File: src/rtl/quad_decoder_pkg.sv
// Shared definitions for the quadrature decoder: Gray state encodings,
// direction constants and the transition classifier.
package quad_decoder_pkg;

  localparam logic [1:0] S00 = 2'b00;
  localparam logic [1:0] S01 = 2'b01;
  localparam logic [1:0] S11 = 2'b11;
  localparam logic [1:0] S10 = 2'b10;

  localparam logic DIR_UP   = 1'b1;
  localparam logic DIR_DOWN = 1'b0;

  typedef enum logic [1:0] {
    MOVE_NONE,
    MOVE_CW,
    MOVE_CCW,
    MOVE_BAD
  } move_t;

  // Position of a {A,B} pair around the CW cycle 00 -> 01 -> 11 -> 10.
  function automatic logic [1:0] gray_pos(input logic [1:0] s);
    case (s)
      S00:     gray_pos = 2'd0;
      S01:     gray_pos = 2'd1;
      S11:     gray_pos = 2'd2;
      default: gray_pos = 2'd3;
    endcase
  endfunction

  // One position forward is CW, one back is CCW, two apart is a skipped state.
  function automatic move_t classify(input logic [1:0] prev, input logic [1:0] cur);
    logic [1:0] delta;
    delta = gray_pos(cur) - gray_pos(prev);
    case (delta)
      2'd0:    classify = MOVE_NONE;
      2'd1:    classify = MOVE_CW;
      2'd3:    classify = MOVE_CCW;
      default: classify = MOVE_BAD;
    endcase
  endfunction

endpackage

File: src/rtl/quad_decoder_input_debouncer.sv
// Single-channel 2-FF synchroniser followed by a consecutive-mismatch
// debounce counter; a change is accepted after DEBOUNCE_CYCLES mismatches.
module input_debouncer #(
  parameter int DEBOUNCE_CYCLES = 100000
) (
  input  logic clk,
  input  logic rst,
  input  logic din,
  output logic dout
);

  localparam int CNT_W = $clog2(DEBOUNCE_CYCLES);
  localparam logic [CNT_W-1:0] CNT_LAST = CNT_W'(DEBOUNCE_CYCLES - 1);

  logic             sync1_reg;
  logic             sync2_reg;
  logic             stable_reg;
  logic [CNT_W-1:0] cnt_reg;

  always_ff @(posedge clk) begin
    if (rst) begin
      sync1_reg  <= 1'b0;
      sync2_reg  <= 1'b0;
      stable_reg <= 1'b0;
      cnt_reg    <= '0;
    end else begin
      sync1_reg <= din;
      sync2_reg <= sync1_reg;
      // Any cycle where the synchronised level agrees restarts the count.
      if (sync2_reg != stable_reg) begin
        if (cnt_reg == CNT_LAST) begin
          stable_reg <= sync2_reg;
          cnt_reg    <= '0;
        end else begin
          cnt_reg <= cnt_reg + CNT_W'(1);
        end
      end else begin
        cnt_reg <= '0;
      end
    end
  end

  assign dout = stable_reg;

endmodule

File: src/rtl/quad_decoder.sv
// Quadrature encoder decoder: debounced A/B, Gray decode, step/dir/count/err.
// Define QUAD_X1_EN for x1 decode (step only on entry to state 00); default is x4.
module quad_decoder
  import quad_decoder_pkg::*;
#(
  parameter int DEBOUNCE_CYCLES = 100000,
  parameter int COUNT_W         = 4
) (
  input  logic               clk,
  input  logic               rst,
  input  logic               enc_a,
  input  logic               enc_b,
  output logic               step,
  output logic               dir,
  output logic [COUNT_W-1:0] count,
  output logic               err
);

  localparam int ARM_W = $clog2(DEBOUNCE_CYCLES + 3);
  localparam logic [ARM_W-1:0] ARM_LAST = ARM_W'(DEBOUNCE_CYCLES + 2);

  logic [1:0]         raw_pair;
  logic [1:0]         stable_pair;
  logic [1:0]         prev_reg;
  logic [ARM_W-1:0]   arm_cnt_reg;
  logic               arm_reg;
  logic               step_reg, step_next;
  logic               err_reg, err_next;
  logic               dir_reg, dir_next;
  logic [COUNT_W-1:0] count_reg, count_next;
  move_t              move;

  assign raw_pair = {enc_a, enc_b};

  generate
    for (genvar gi = 0; gi < 2; gi++) begin : g_chan
      input_debouncer #(
        .DEBOUNCE_CYCLES(DEBOUNCE_CYCLES)
      ) u_deb (
        .clk (clk),
        .rst (rst),
        .din (raw_pair[gi]),
        .dout(stable_pair[gi])
      );
    end
  endgenerate

  assign move = classify(prev_reg, stable_pair);

  always_comb begin
    step_next  = 1'b0;
    err_next   = 1'b0;
    dir_next   = dir_reg;
    count_next = count_reg;
    // Until armed, the resting position is absorbed into prev_reg silently.
    if (arm_reg) begin
      case (move)
        MOVE_CW: begin
`ifdef QUAD_X1_EN
          if (stable_pair == S00) begin
            step_next  = 1'b1;
            dir_next   = DIR_UP;
            count_next = count_reg + COUNT_W'(1);
          end
`else
          step_next  = 1'b1;
          dir_next   = DIR_UP;
          count_next = count_reg + COUNT_W'(1);
`endif
        end
        MOVE_CCW: begin
`ifdef QUAD_X1_EN
          if (stable_pair == S00) begin
            step_next  = 1'b1;
            dir_next   = DIR_DOWN;
            count_next = count_reg - COUNT_W'(1);
          end
`else
          step_next  = 1'b1;
          dir_next   = DIR_DOWN;
          count_next = count_reg - COUNT_W'(1);
`endif
        end
        MOVE_BAD: err_next = 1'b1;
        default: ;
      endcase
    end
  end

  always_ff @(posedge clk) begin
    if (rst) begin
      prev_reg    <= S00;
      arm_cnt_reg <= '0;
      arm_reg     <= 1'b0;
      step_reg    <= 1'b0;
      err_reg     <= 1'b0;
      dir_reg     <= DIR_DOWN;
      count_reg   <= '0;
    end else begin
      prev_reg  <= stable_pair;
      step_reg  <= step_next;
      err_reg   <= err_next;
      dir_reg   <= dir_next;
      count_reg <= count_next;
      // Arm only after a resting non-00 level has had time to reach stable_pair.
      if (!arm_reg) begin
        if (arm_cnt_reg == ARM_LAST) begin
          arm_reg <= 1'b1;
        end else begin
          arm_cnt_reg <= arm_cnt_reg + ARM_W'(1);
        end
      end
    end
  end

  assign step  = step_reg;
  assign err   = err_reg;
  assign dir   = dir_reg;
  assign count = count_reg;

endmodule

File: config.mk
export PLATFORM = ihp-sg13g2
export DESIGN_NAME = quad_decoder
export DESIGN_NICKNAME = d
export VERILOG_FILES = /design/src/rtl/quad_decoder_pkg.sv /design/src/rtl/quad_decoder_input_debouncer.sv /design/src/rtl/quad_decoder.sv
export SDC_FILE = /design/constraint.sdc
export NUM_CORES = 1
export LEC_CHECK = 0
export BUFFER_PORTS_ARGS = -buffer_cell sg13g2_buf_2
export CORE_AREA = 18 18 138 141
export DETAILED_ROUTE_END_ITERATION = 8
export DIE_AREA = 0 0 156 159
export PLACE_DENSITY_LB_ADDON = 0.05
export SYNTH_ARGS = -nofsm -noshare
export SYNTH_HDL_FRONTEND = slang
export SYNTH_SLANG_ARGS = --single-unit
File: constraint.sdc
create_clock -name clk -period 1.1 [get_ports clk]
set_input_delay 0.165 -clock clk [delete_from_list [all_inputs] [get_ports clk]]
set_output_delay 0.165 -clock clk [all_outputs]
set_load 0.03 [all_outputs]
* Word level (Yosys, flattened, before mapping)
Cells that the tools add are included.
** Storage, ports and cells
- Register bits after elaboration :: 67
- Input port bits :: 4
- Output and inout port bits :: 7
** Operators by class
- Multiplexer cells :: 9
- Reductions and logical operators :: 12
- Add/subtract/negate cells :: 6
- Bitwise logic cells :: 4
- Equal/unequal tests :: 14
** Operator list (count)
- 17-bit by 1-bit adder with 17-bit output, second input constant :: 3
- 17-bit equality test, second input constant :: 3
- 2-bit case mux with 3 select lines :: 3
- 2-bit equality test, second input constant :: 5
- 2-bit by 1-bit equality test with 1-bit output, second input constant :: 4
- 4-bit case mux with 2 select lines :: 1
- 2-bit AND reduction :: 4
- 2-bit logical NOT :: 3
- 3-bit OR reduction :: 2
- 4-bit by 1-bit adder with 4-bit output, second input constant :: 1
- 1-bit 2-to-1 mux :: 4
- 1-bit inverter :: 4
- 2-bit OR reduction :: 2
- 4-bit by 1-bit subtractor with 4-bit output, second input constant :: 1
- 1-bit != test :: 2
- 1-bit case mux with 2 select lines :: 1
- 2-bit nonzero test :: 1
- 2-bit subtractor :: 1

* Longest topological paths before layout
Gate-level depths: netlist (run 1).
- Word-level depth :: 8
- Depth in mapped cells :: 6

* Cells and area by module
From an unflattened synthesis (run 1), not the netlist that was laid out.
** Second synthesis, totals
- Cells, all modules :: 352
- Area, all modules :: 6236.1 um^2
** By module, submodules not included
- input_debouncer :: times used 2, cells an instance 99, area each 1799.9 um^2
- quad_decoder :: times used 1, cells an instance 154, area each 2636.3 um^2

* Worst setup path before layout (run 1)
OpenSTA, ideal clock, no wires.
- Path type :: register -> register
- From :: register arm_reg
- To :: register arm_cnt_reg[11]
- Data arrival time :: 1019 ps
- Library setup time :: 122 ps
- Stages on the path, launching flop included :: 6
- Setup slack :: -40 ps
- Path through :: dfrbpq_1 > nand3b_1 > buf_1 > nor4_1 > nor2b_1 > mux2_1
** Between the ends
- Longest elaborated chain between the ends :: 2
** RTL lines
- start, declared :: line quad_decoder.sv:26 : logic arm_reg;
- start signal, assigned :: line quad_decoder.sv:94 : arm_reg <= 1'b0;
- start signal, assigned :: line quad_decoder.sv:108 : arm_reg <= 1'b1;
- 1-bit inverter (no line)
- 2-bit AND reduction (no line)
- end signal, assigned :: line quad_decoder.sv:110 : arm_cnt_reg <= arm_cnt_reg + ARM_W'(1);
- end, declared :: line quad_decoder.sv:25 : logic [ARM_W-1:0] arm_cnt_reg;
Every way passes these cells.
A chain may end at the register's enable or synchronous reset.

* Worst setup path in the final report (run 1)
- From :: register g_chan[0].u_deb.cnt_reg[1]
- To :: register g_chan[0].u_deb.cnt_reg[10]
** Between the ends
- Longest elaborated chain between the ends :: 2
- Elaborated cells on any way between the ends :: 3
- Classes of those cells :: add/sub (1); eq/ne (1); reduce/logical (1)
** RTL lines
- start, declared :: line quad_decoder_input_debouncer.sv:18 : logic [CNT_W-1:0] cnt_reg;
- start signal, assigned :: line quad_decoder_input_debouncer.sv:35 : cnt_reg <= cnt_reg + CNT_W'(1);
- parallel branches: the longest is 2 deep, another holds 17-bit by 1-bit adder with 17-bit output
Parallel ways; which one is timed is not known.

==> results of run 1 <==
## metrics by stage
step                      TNS (ns)  power [W]
after floorplan                  0    0.00342
after global placement           0    0.00345
after detailed placement    -0.247    0.00345
after CTS                        0    0.00532
after global routing        -0.778    0.00546
final                            0    0.00526
## cell type report
cell class | instances | area, um2 | area share
inverters | 13 | 70.8 | 0.00908
clock inverters | 13 | 70.8 | 0.00908
repair buffers | 76 | 646 | 0.0829
tie cells | 67 | 486 | 0.0624
clock buffers | 17 | 392 | 0.0503
multi-input cells | 259 | 2830 | 0.363
flip-flops and latches | 67 | 3300 | 0.424
## repair_timing
item / 4_1_cts / 5_1_grt
pin swaps: 2 / 26
setup buffers: 1 / 14
gates cloned: 0 / 0
resized for setup: 2 / 33
endpoints found under the hold margin: 3 / 0
hold buffers: 4 / 0
setup endpoints to repair: 14 / 32
## cell families (layout without fill, tap and decap cells)
logic type	Yosys count	in the layout	share of synthesized area
muxes	7	7	0.0206
buffers and inverters	24	119	0.0253
AOI/OAI and AO/OA	33	33	0.0536
xor gates and xnor gates	46	46	0.108
and+or+nand+nor	173	173	0.258
other	1	67	0.00118
DFF	67	67	0.533
## metal layers
layer / track usage / vias to the layer above / share of wire
Metal1: - / 1509 / -
Metal2: 0.131 / 1107 / 0.56
Metal3: 0.0856 / 28 / 0.43
Metal4: 0 / 0 / 0.016
Metal5: 0 / - / 0
## layout by cell type, fill, tap and decap left out, types with 16 or more instances in the layout
| master | n |
|---|---|
| nand2_1 | 17 |
| nor2_1 | 44 |
| buf_1 | 49 |
| dfrbpq_1 | 56 |
| inv_1 | 26 |
| nor2b_1 | 16 |
| tiehi | 67 |
| buf_2 | 20 |
| nand4_1 | 17 |
| xor2_1 | 22 |
| buf_8 | 16 |
| xnor2_1 | 24 |
## Yosys cell counts (all sizes together)
master and count:
and3 1, mux2 7, nor4 11, nand4 17, nor2b 17, a21o 4, nand3b 3, nand2 17
nand2b 6, nor2 54, and2 6, or3 6, nand3 13, nor3 7, o21ai 14, a221oi 3
inv 13, dfrbpq 67, xor2 22, or4 3, tiehi 1, buf 11, and4 9, xnor2 24
or2 3, a21oi 12
## worst paths after layout
check | from | end | slack [ns] | depth (start not counted)
max | g_chan[0].u_deb.cnt_reg[1] | g_chan[0].u_deb.cnt_reg[10] | 0.02 | 5
min | g_chan[0].u_deb.sync1_reg | g_chan[0].u_deb.sync2_reg | 0.26 | 1
max reg2reg | g_chan[0].u_deb.cnt_reg[1] | g_chan[0].u_deb.cnt_reg[10] | 0.02 | 5
min reg2reg | g_chan[0].u_deb.sync1_reg | g_chan[0].u_deb.sync2_reg | 0.26 | 1
## power breakdown
group          switching (W)  internal (W)  total [W]
registers         0.00000509       0.00332    0.00332
clock network       0.000701       0.00113    0.00183
logic              0.0000697     0.0000395   0.000109
total               0.000775       0.00449    0.00526
==> impl_results.md, run 1 <==
* Vias post-DR at 2644
* Row cnt at 32
* Initial antenna violation count at 0
* DP Worst Slack at -0.0281 ns
* Fill cells at 846
* Starting density of the core at 0.426
* Well Taps at 0
* Pins Over Slew Limit at 0
* Port bufs at 10
* Hold Path Class: register to register
* Status: finished with violations
* Final wirelength at 8.83 mm
* CP arrival at 1.30 ns
* RSZ-0062 raised after global routing: yes
* Sequential fraction of the synthesis area at 0.533
* Mapped Cells at 351
* Area Growth Syn to Fin at 26.4%
* DR WL Metal3 at 3.76 mm
* Max-fanout violation count at 1
* Diodes inserted at 0
* Syn Area/Cell at 17.6 um2
* Hold Slack at 0.255 ns
* Num Clock Sinks at 67
* Metal4 wire length at 138 um
* Hpwl dp at 6.47 mm
* Crit path capture type: register
* DR WL/cell at 17.2 um
* Design Area, Final at 7790 um2
* Die width at 156 um
* Setup WS post-layout at 0.0176 ns
* Final #Nets at 505
* Max Fclk at 924 MHz
* Violated checks: fanout limit
* Hold Vio Cnt, Final at 0
* Maxcap violations at 0
* Starting DRT DRC Count at 81
* Final setup vio count at 0
* Die H at 159 um
* CTS Buf Count at 17
* Crit path kind: register to register
* Required time worst endpoint at 1.32 ns
* DRC at 0
* Largest net degree at the start of global routing at 17
* CTS tree: built
* Slew @ Worst Pin at 0.196 ns
* Startpoint Class: register
* Yosys top cell by area: dfrbpq_1
* Total global routing overflow at 0
* Leakage at 444 nW
* Worst skew pair latency at 0.33 ns
* Max-slew headroom at 0.922
* Fin crit share at 0.984
* Clock transition at path regs at 0.03 ns
* Non-Filler Instances at 512
* Synth unique cells at 27
* Share of layout cells above drive strength 1 at 0.135
* Depth of the CTS H-tree at 4
* Die Footprint at 24800 um2
* GRT Total Usage at 0.0530
* Seq cells post-synth at 67
* Cell family with most CP delay: simple AND/OR/NAND/NOR gates
* WL Metal2 at 4.93 mm
* Vias in the first global route at 2752
* DRT antenna net count at 0
* Core box area at 14500 um2
* Min Tclk post-route at 1.08 ns
* Placer Congestion at 0.441
* Synthesized area at 6160 um2
* Crit path max-delay cell type: o21ai_1
* Placed cells at 464
* Max FFs per register at 34
* Max incr delay on CP at 0.21 ns
* Setup clock skew after layout at 0.00462 ns
* Top post-synthesis cells by area: dfrbpq_1 (53%), nor2_1 (6.4%), xnor2_1 (5.7%)
* Crit path cell chain: and4_1 > nand4_1 > o21ai_1 > buf_4 > nor2_1
* Vias per std cell at 5.16
* First-pass GRT wire length at 15.4 mm
* Worst path bufs/invs at 1
* DRT Pass-1 Iters at 4
* Max clock buf depth at 2
* Critical-path maximum fanout at 8
* Clk root buf: buf_4
* Final core area utilization at 0.539
* Pwr dens at 675 nW/um2
* Placed inst area at 7030 um2
* Synthesis Warnings at 1
* Max IR drop VDD at 0.00668 V
* Share of the synthesized area in the top cell type at 0.533
* I/O pin total at 11
Power figures use the tool's default switching activity.
==> inputs of run 2 (changes only) <==
- PLACE_DENSITY_LB_ADDON: 0.05 -> 0.08
==> run 2 against run 1 <==
  * The flow still finishes with violations (fanout limit)
  * Utilization increased by 0.13 points
  * Via count rose by 0.42%
  * Clock power about the same
  * Power shrank 0.27%
  * Hold slack improved by 0.0015 ns
  * Largest cell class unchanged
  * Highest routed layer unchanged
==> impl_results.md, run 2 (synthesis gave the netlist of run 1 again) <==
* CTS Buf Count at 17 (unchanged)
* Max IR drop VDD at 0.0103 V (+54%)
* Pins Over Slew Limit at 0 (unchanged)
* I/O pin total at 11 (unchanged)
* Leading cell types in the layout, fill and taps excluded: tiehi (67), dfrbpq_1 (59), nor2_1 (53), buf_1 (51), inv_1 (26)
* Leakage at 444 nW (about the same)
* Well Taps at 0 (unchanged)
* GRT Total Usage at 0.0515 (-0.00156)
* Vias post-DR at 2655 (+0.42%)
* Slew @ Worst Pin at 0.192 ns (-0.00365 ns)
* DRC at 0 (unchanged)
* Starting density of the core at 0.426 (unchanged)
* Fill cells at 837 (-1.1%)
* RSZ-0062 raised after global routing: yes
* First-pass GRT wire length at 15.0 mm (-2.2%)
* Maxcap violations at 0 (unchanged)
* Share of layout cells above drive strength 1 at 0.118 (-0.0165)
* Max incr delay on CP at 0.23 ns (+0.02 ns)
* Startpoint Class: register
* Die Footprint at 24800 um2 (unchanged)
* Crit path cell chain: nor2b_1 > nand4_1 > o21ai_1 > buf_2 > buf_8 > a21oi_1
* Violated checks: fanout limit
* Depth of the CTS H-tree at 4 (unchanged)
* Worst skew pair latency at 0.33 ns (about the same)
* Hpwl dp at 6.40 mm (-1.1%)
* Max-slew headroom at 0.923 (+0.00146)
* Hold Slack at 0.257 ns (+0.00146 ns)
* Max Fclk at 947 MHz (+2.5%)
* Clk root buf: buf_4
* Placer Congestion at 0.447 (+1.5%)
* Design Area, Final at 7810 um2 (+0.23%)
* Starting DRT DRC Count at 107 (+32%)
* Clock transition at path regs at 0.03 ns (about the same)
* Placed inst area at 7080 um2 (+0.75%)
* Required time worst endpoint at 1.31 ns (about the same)
* Total global routing overflow at 0 (unchanged)
* Port bufs at 10 (unchanged)
* CP arrival at 1.26 ns (-0.04 ns)
* DRT Pass-1 Iters at 4 (unchanged)
* Num Clock Sinks at 67 (unchanged)
* Area Growth Syn to Fin at 26.7%
* Fin crit share at 0.960 (-0.0236)
* Final setup vio count at 0 (unchanged)
* Most common cell after layout, fill and taps aside: tiehi
* Critical-path maximum fanout at 4 (-4)
* Sequential Area at 3300 um2 (-0.17%)
* Setup clock skew after layout at 0.00659 ns (+0.00197 ns)
* Final core area utilization at 0.540 (+0.00126)
* Final wirelength at 8.79 mm (-0.49%)
* Initial antenna violation count at 0 (unchanged)
* Crit path kind: register to register
* Vias per std cell at 5.15 (-0.36%)
* Min Tclk post-route at 1.06 ns (-0.0260 ns)
* Core box area at 14500 um2 (unchanged)
* Status: finished with violations
* Diodes inserted at 0 (unchanged)
* CTS tree: built
* Hold Path Class: register to register
* Worst path bufs/invs at 2 (+1)
* Hold Vio Cnt, Final at 0 (unchanged)
* Vias in the first global route at 2718 (-1.2%)
* Largest net degree at the start of global routing at 17 (unchanged)
* Area of the multi-input gates at 2780 um2 (-1.5%)
* Row cnt at 32 (unchanged)
* Crit path max-delay cell type: dfrbpq_1
* Max-fanout violation count at 1 (unchanged)
* Final #Nets at 509 (+0.79%)
* DRT antenna net count at 0 (unchanged)
* Die H at 159 um (unchanged)
* Cell family with most CP delay: simple AND/OR/NAND/NOR gates
* Max clock buf depth at 2 (unchanged)
* Max FFs per register at 34 (unchanged)
* Pwr dens at 672 nW/um2 (-0.50%)
* Flop-to-flop setup slack at 0.04 ns (+0.03 ns)
* Crit path capture type: register
* DR WL/cell at 17.0 um (-1.3%)
* Die width at 156 um (unchanged)
run 2: cell types whose count changed in the layout (fill, tap and decap cells not counted), moves of 2 or more:
cell	change
nor2_2	-9
and4_1	-2
dfrbpq_2	-3
buf_8	+4
buf_2	+2
and4_2	+2
nor2_1	+9
nor4_2	-2
dfrbpq_1	+3
buf_4	-3
nor4_1	+2
buf_1	+2
run 2: area by class of cell:
type / count / area share
Clock buffer: 17 / 0.0502
Clock inverter: 13 / 0.00906
Inverter: 13 / 0.00906
Multi-Input combinational cell: 259 / 0.356
Sequential cell: 67 / 0.422
Tie cell: 67 / 0.0623
Timing Repair Buffer: 80 / 0.0913
run 2: timing repair:
item,in CTS,in global routing
cloned,0,0
endpoints found under the hold margin,3,0
setup endpoints to repair,12,36
resized for setup,2,29
hold buffers,3,0
pin swaps,2,16
setup buffers,1,10
run 2: layer usage:
layer | routed length (um) | vias to the layer above | global-route usage | share of wire
Metal5 | 0 | - | 0 | 0
Metal2 | 5000 | 1111 | 0.132 | 0.57
Metal3 | 3650 | 34 | 0.0791 | 0.42
Metal4 | 134 | 0 | 0 | 0.015
Metal1 | - | 1510 | - | -
run 2: path summary, 6_finish.rpt:
check | from | end | cells past startpoint
max reg2reg | g_chan[0].u_deb.cnt_reg[7] | g_chan[0].u_deb.cnt_reg[15] | 6
min | g_chan[0].u_deb.sync1_reg | g_chan[0].u_deb.sync2_reg | 1
min reg2reg | g_chan[0].u_deb.sync1_reg | g_chan[0].u_deb.sync2_reg | 1
max | g_chan[0].u_deb.cnt_reg[7] | g_chan[0].u_deb.cnt_reg[15] | 6
run 2: stage by stage:
stage	std cells	total power, W	setup TNS (ns)	setup slack (ns)
global placement	472	0.00345	0	0.0160
global route	516	0.00543	-0.0982	-0.0272
detailed placement	472	0.00345	0	0.00173
floorplan	417	0.00342	0	0.00698
finish	516	0.00525	0	0.0435
CTS	506	0.00530	0	0.00112
run 2: report_power, final:
group          internal, W  total (W)  switching (W)
registers          0.00332    0.00332     0.00000492
logic            0.0000412   0.000110      0.0000688
clock network      0.00113    0.00182       0.000686
total              0.00449    0.00525       0.000760
==> inputs of run 3 (changes only) <==
- clock period: 1.1 -> 1.14 ns (I/O delays scaled with it)
==> run 3 against run 2 <==
  * The flow still finishes with violations (fanout limit)
  * Combinational power is 14% lower
  * Global-route usage increased by 0.19 points
  * Clock power hardly changed
  * Fmax is 0.23% lower
  * Sequential cell count is the same
  * Clock skew down 0.0032 ns
  * Sequential share of layout area increased by 1.3 points
  * Hold slack got worse by 0.21 ns
  * Via count fell by 0.75%
  * Largest power group unchanged
==> impl_results.md, run 3 (synthesis gave the netlist of run 1 again) <==
* Status: finished with violations
* Violated checks: fanout limit
* Initial antenna violation count at 0 (unchanged)
* Metal4 wire length at 76 um (-43%)
* Vias in the first global route at 2702 (-0.59%)
* Pins Over Slew Limit at 0 (unchanged)
* Fill cells at 838 (+0.12%)
* Clock transition at path regs at 0.03 ns (about the same)
* Max clock buf depth at 2 (unchanged)
* Fin crit share at 0.929 (-0.0316)
* CTS tree: built
* Final setup vio count at 0 (unchanged)
* Setup clock skew after layout at 0.00344 ns (-0.00315 ns)
* Core box area at 14500 um2 (unchanged)
* DRT Pass-1 Iters at 4 (unchanged)
* Clk root buf: buf_4
* Largest net degree at the start of global routing at 17 (unchanged)
* Pwr dens at 674 nW/um2 (+0.25%)
* Die width at 156 um (unchanged)
* Diodes inserted at 0 (unchanged)
* Starting density of the core at 0.426 (unchanged)
* Max incr delay on CP at 0.21 ns (-0.02 ns)
* DRC at 0 (unchanged)
* Startpoint Class: register
* RSZ-0062 raised after global routing: no
* Area Growth Syn to Fin at 22.5%
* Die H at 159 um (unchanged)
* Crit path cell chain: xnor2_1 > or4_1 > a221oi_1 > mux2_1
* Hold Vio Cnt, Final at 0 (unchanged)
* Row cnt at 32 (unchanged)
* Die Footprint at 24800 um2 (unchanged)
* Max-fanout violation count at 1 (unchanged)
* Placer Congestion at 0.448 (about the same)
* Crit path max-delay cell type: dfrbpq_1
* CP arrival at 1.28 ns (+0.02 ns)
* Leakage at 457 nW (+2.7%)
* Required time worst endpoint at 1.36 ns (+0.05 ns)
* Leading cell types in the layout, fill and taps excluded: tiehi (67), dfrbpq_1 (64), nor2_1 (54), buf_1 (41), inv_1 (26)
* Port bufs at 10 (unchanged)
* Final wirelength at 8.87 mm (+0.92%)
* Hold Path Class: primary input to register
* Max IR drop VDD at 0.00509 V (-51%)
* First-pass GRT wire length at 15.3 mm (+2.0%)
* Max FFs per register at 34 (unchanged)
* DR WL Metal3 at 3.75 mm (+2.6%)
* DR WL/cell at 17.9 um (+5.0%)
* Starting DRT DRC Count at 105 (-1.9%)
* Hpwl dp at 6.55 mm (+2.3%)
* Max-slew headroom at 0.904 (-0.0190)
* GRT Total Usage at 0.0534 (+0.00188)
* Final #Nets at 489 (-3.9%)
* Depth of the CTS H-tree at 4 (unchanged)
* Most common cell after layout, fill and taps aside: tiehi
* Max Fclk at 944 MHz (-0.23%)
* WL Metal2 at 5.04 mm (+0.84%)
* I/O pin total at 11 (unchanged)
* CTS Buf Count at 17 (unchanged)
* Crit path kind: register to register
* Critical-path maximum fanout at 5 (+1)
* Placed cells at 461 (-2.3%)
* Total Neg Setup Slack at 0 ns (unchanged)
* Min Tclk post-route at 1.06 ns (+0.00242 ns)
* Non-Filler Instances at 496 (-3.9%)
* Worst skew pair latency at 0.33 ns (about the same)
* Maxcap violations at 0 (unchanged)
* Vias post-DR at 2635 (-0.75%)
* Slew @ Worst Pin at 0.240 ns (+0.0477 ns)
* Num Clock Sinks at 67 (unchanged)
* Flop-to-flop setup slack at 0.08 ns (+0.04 ns)
* Share of layout cells above drive strength 1 at 0.0806 (-0.0376)
* Well Taps at 0 (unchanged)
* DRT antenna net count at 0 (unchanged)
* Crit path capture type: register
* Total global routing overflow at 0 (unchanged)
* Vias per std cell at 5.31 (+3.2%)
==> run 3: changes by cell type in the layout (fill, tap and decap cells not counted), sizes merged <==
cell / change
buf: -19
dlygate4sd3: -1
==> run 3: path summary, 6_finish.rpt <==
| path | startpoint | endpoint | depth (start not counted) |
|---|---|---|---|
| setup / recovery | prev_reg[0] | count[2] | 4 |
| hold / removal | rst | err | 2 |
| setup reg to reg | prev_reg[0] | count[2] | 4 |
| hold reg to reg | g_chan[0].u_deb.sync1_reg | g_chan[0].u_deb.sync2_reg | 1 |
==> run 3: what timing repair did <==
action                                  4_1_cts  5_1_grt
hold endpoints to repair                      2        0
gates resized for setup                       0        8
endpoints found under the setup margin        0       24
setup buffers                                 0        3
hold buffers                                  2        0
==> run 3: cell type report <==
cell class | instances | area, um2 | area share
clock buffers | 17 | 392 | 0.0519
clock inverters | 13 | 70.8 | 0.00937
inverters | 13 | 70.8 | 0.00937
tie cells | 67 | 486 | 0.0644
multi-input cells | 259 | 2750 | 0.364
repair buffers | 60 | 495 | 0.0656
flip-flops and latches | 67 | 3290 | 0.435
==> run 3: worst max-delay path: cells and delay by family, from the launching register on <==
| family | cells | cell delay, ns |
|---|---|---|
| DFF | 1 | 0.21 |
| and+or+nand+nor | 1 | 0.20 |
| xor gates and xnor gates | 1 | 0.19 |
| muxes | 1 | 0.19 |
| AOI/OAI and AO/OA | 1 | 0.16 |
==> run 3: metrics by stage <==
| stage | hold slack [ns] | util | area (um2) | power, W | setup slack [ns] |
|---|---|---|---|---|---|
| after floorplan | 0.246 | - | 6650 | 0.00330 | 0.0470 |
| after global placement | 0.249 | 0.484 | 6990 | 0.00332 | 0.0564 |
| after detailed placement | 0.248 | 0.484 | 6990 | 0.00332 | 0.0383 |
| after CTS | 0.0312 | 0.518 | 7490 | 0.00514 | 0.0158 |
| after global routing | 0.0230 | 0.522 | 7550 | 0.00526 | 0.00398 |
| final | 0.0424 | 0.522 | 7550 | 0.00509 | 0.0811 |
==> run 3: report_power, final <==
part	total [W]	switching, W	internal [W]
Sequential	0.00320	0.00000628	0.00320
Clock	0.00179	0.000697	0.00109
Combinational	0.0000948	0.0000632	0.0000315
Total	0.00509	0.000767	0.00432
==> run 3: layer usage <==
metal | part of all wire | up-vias | global-route usage
Metal1 | - | 1472 | -
Metal2 | 0.57 | 1144 | 0.137
Metal3 | 0.42 | 19 | 0.0816
Metal4 | 0.0086 | 0 | 0
Metal5 | 0 | - | 0
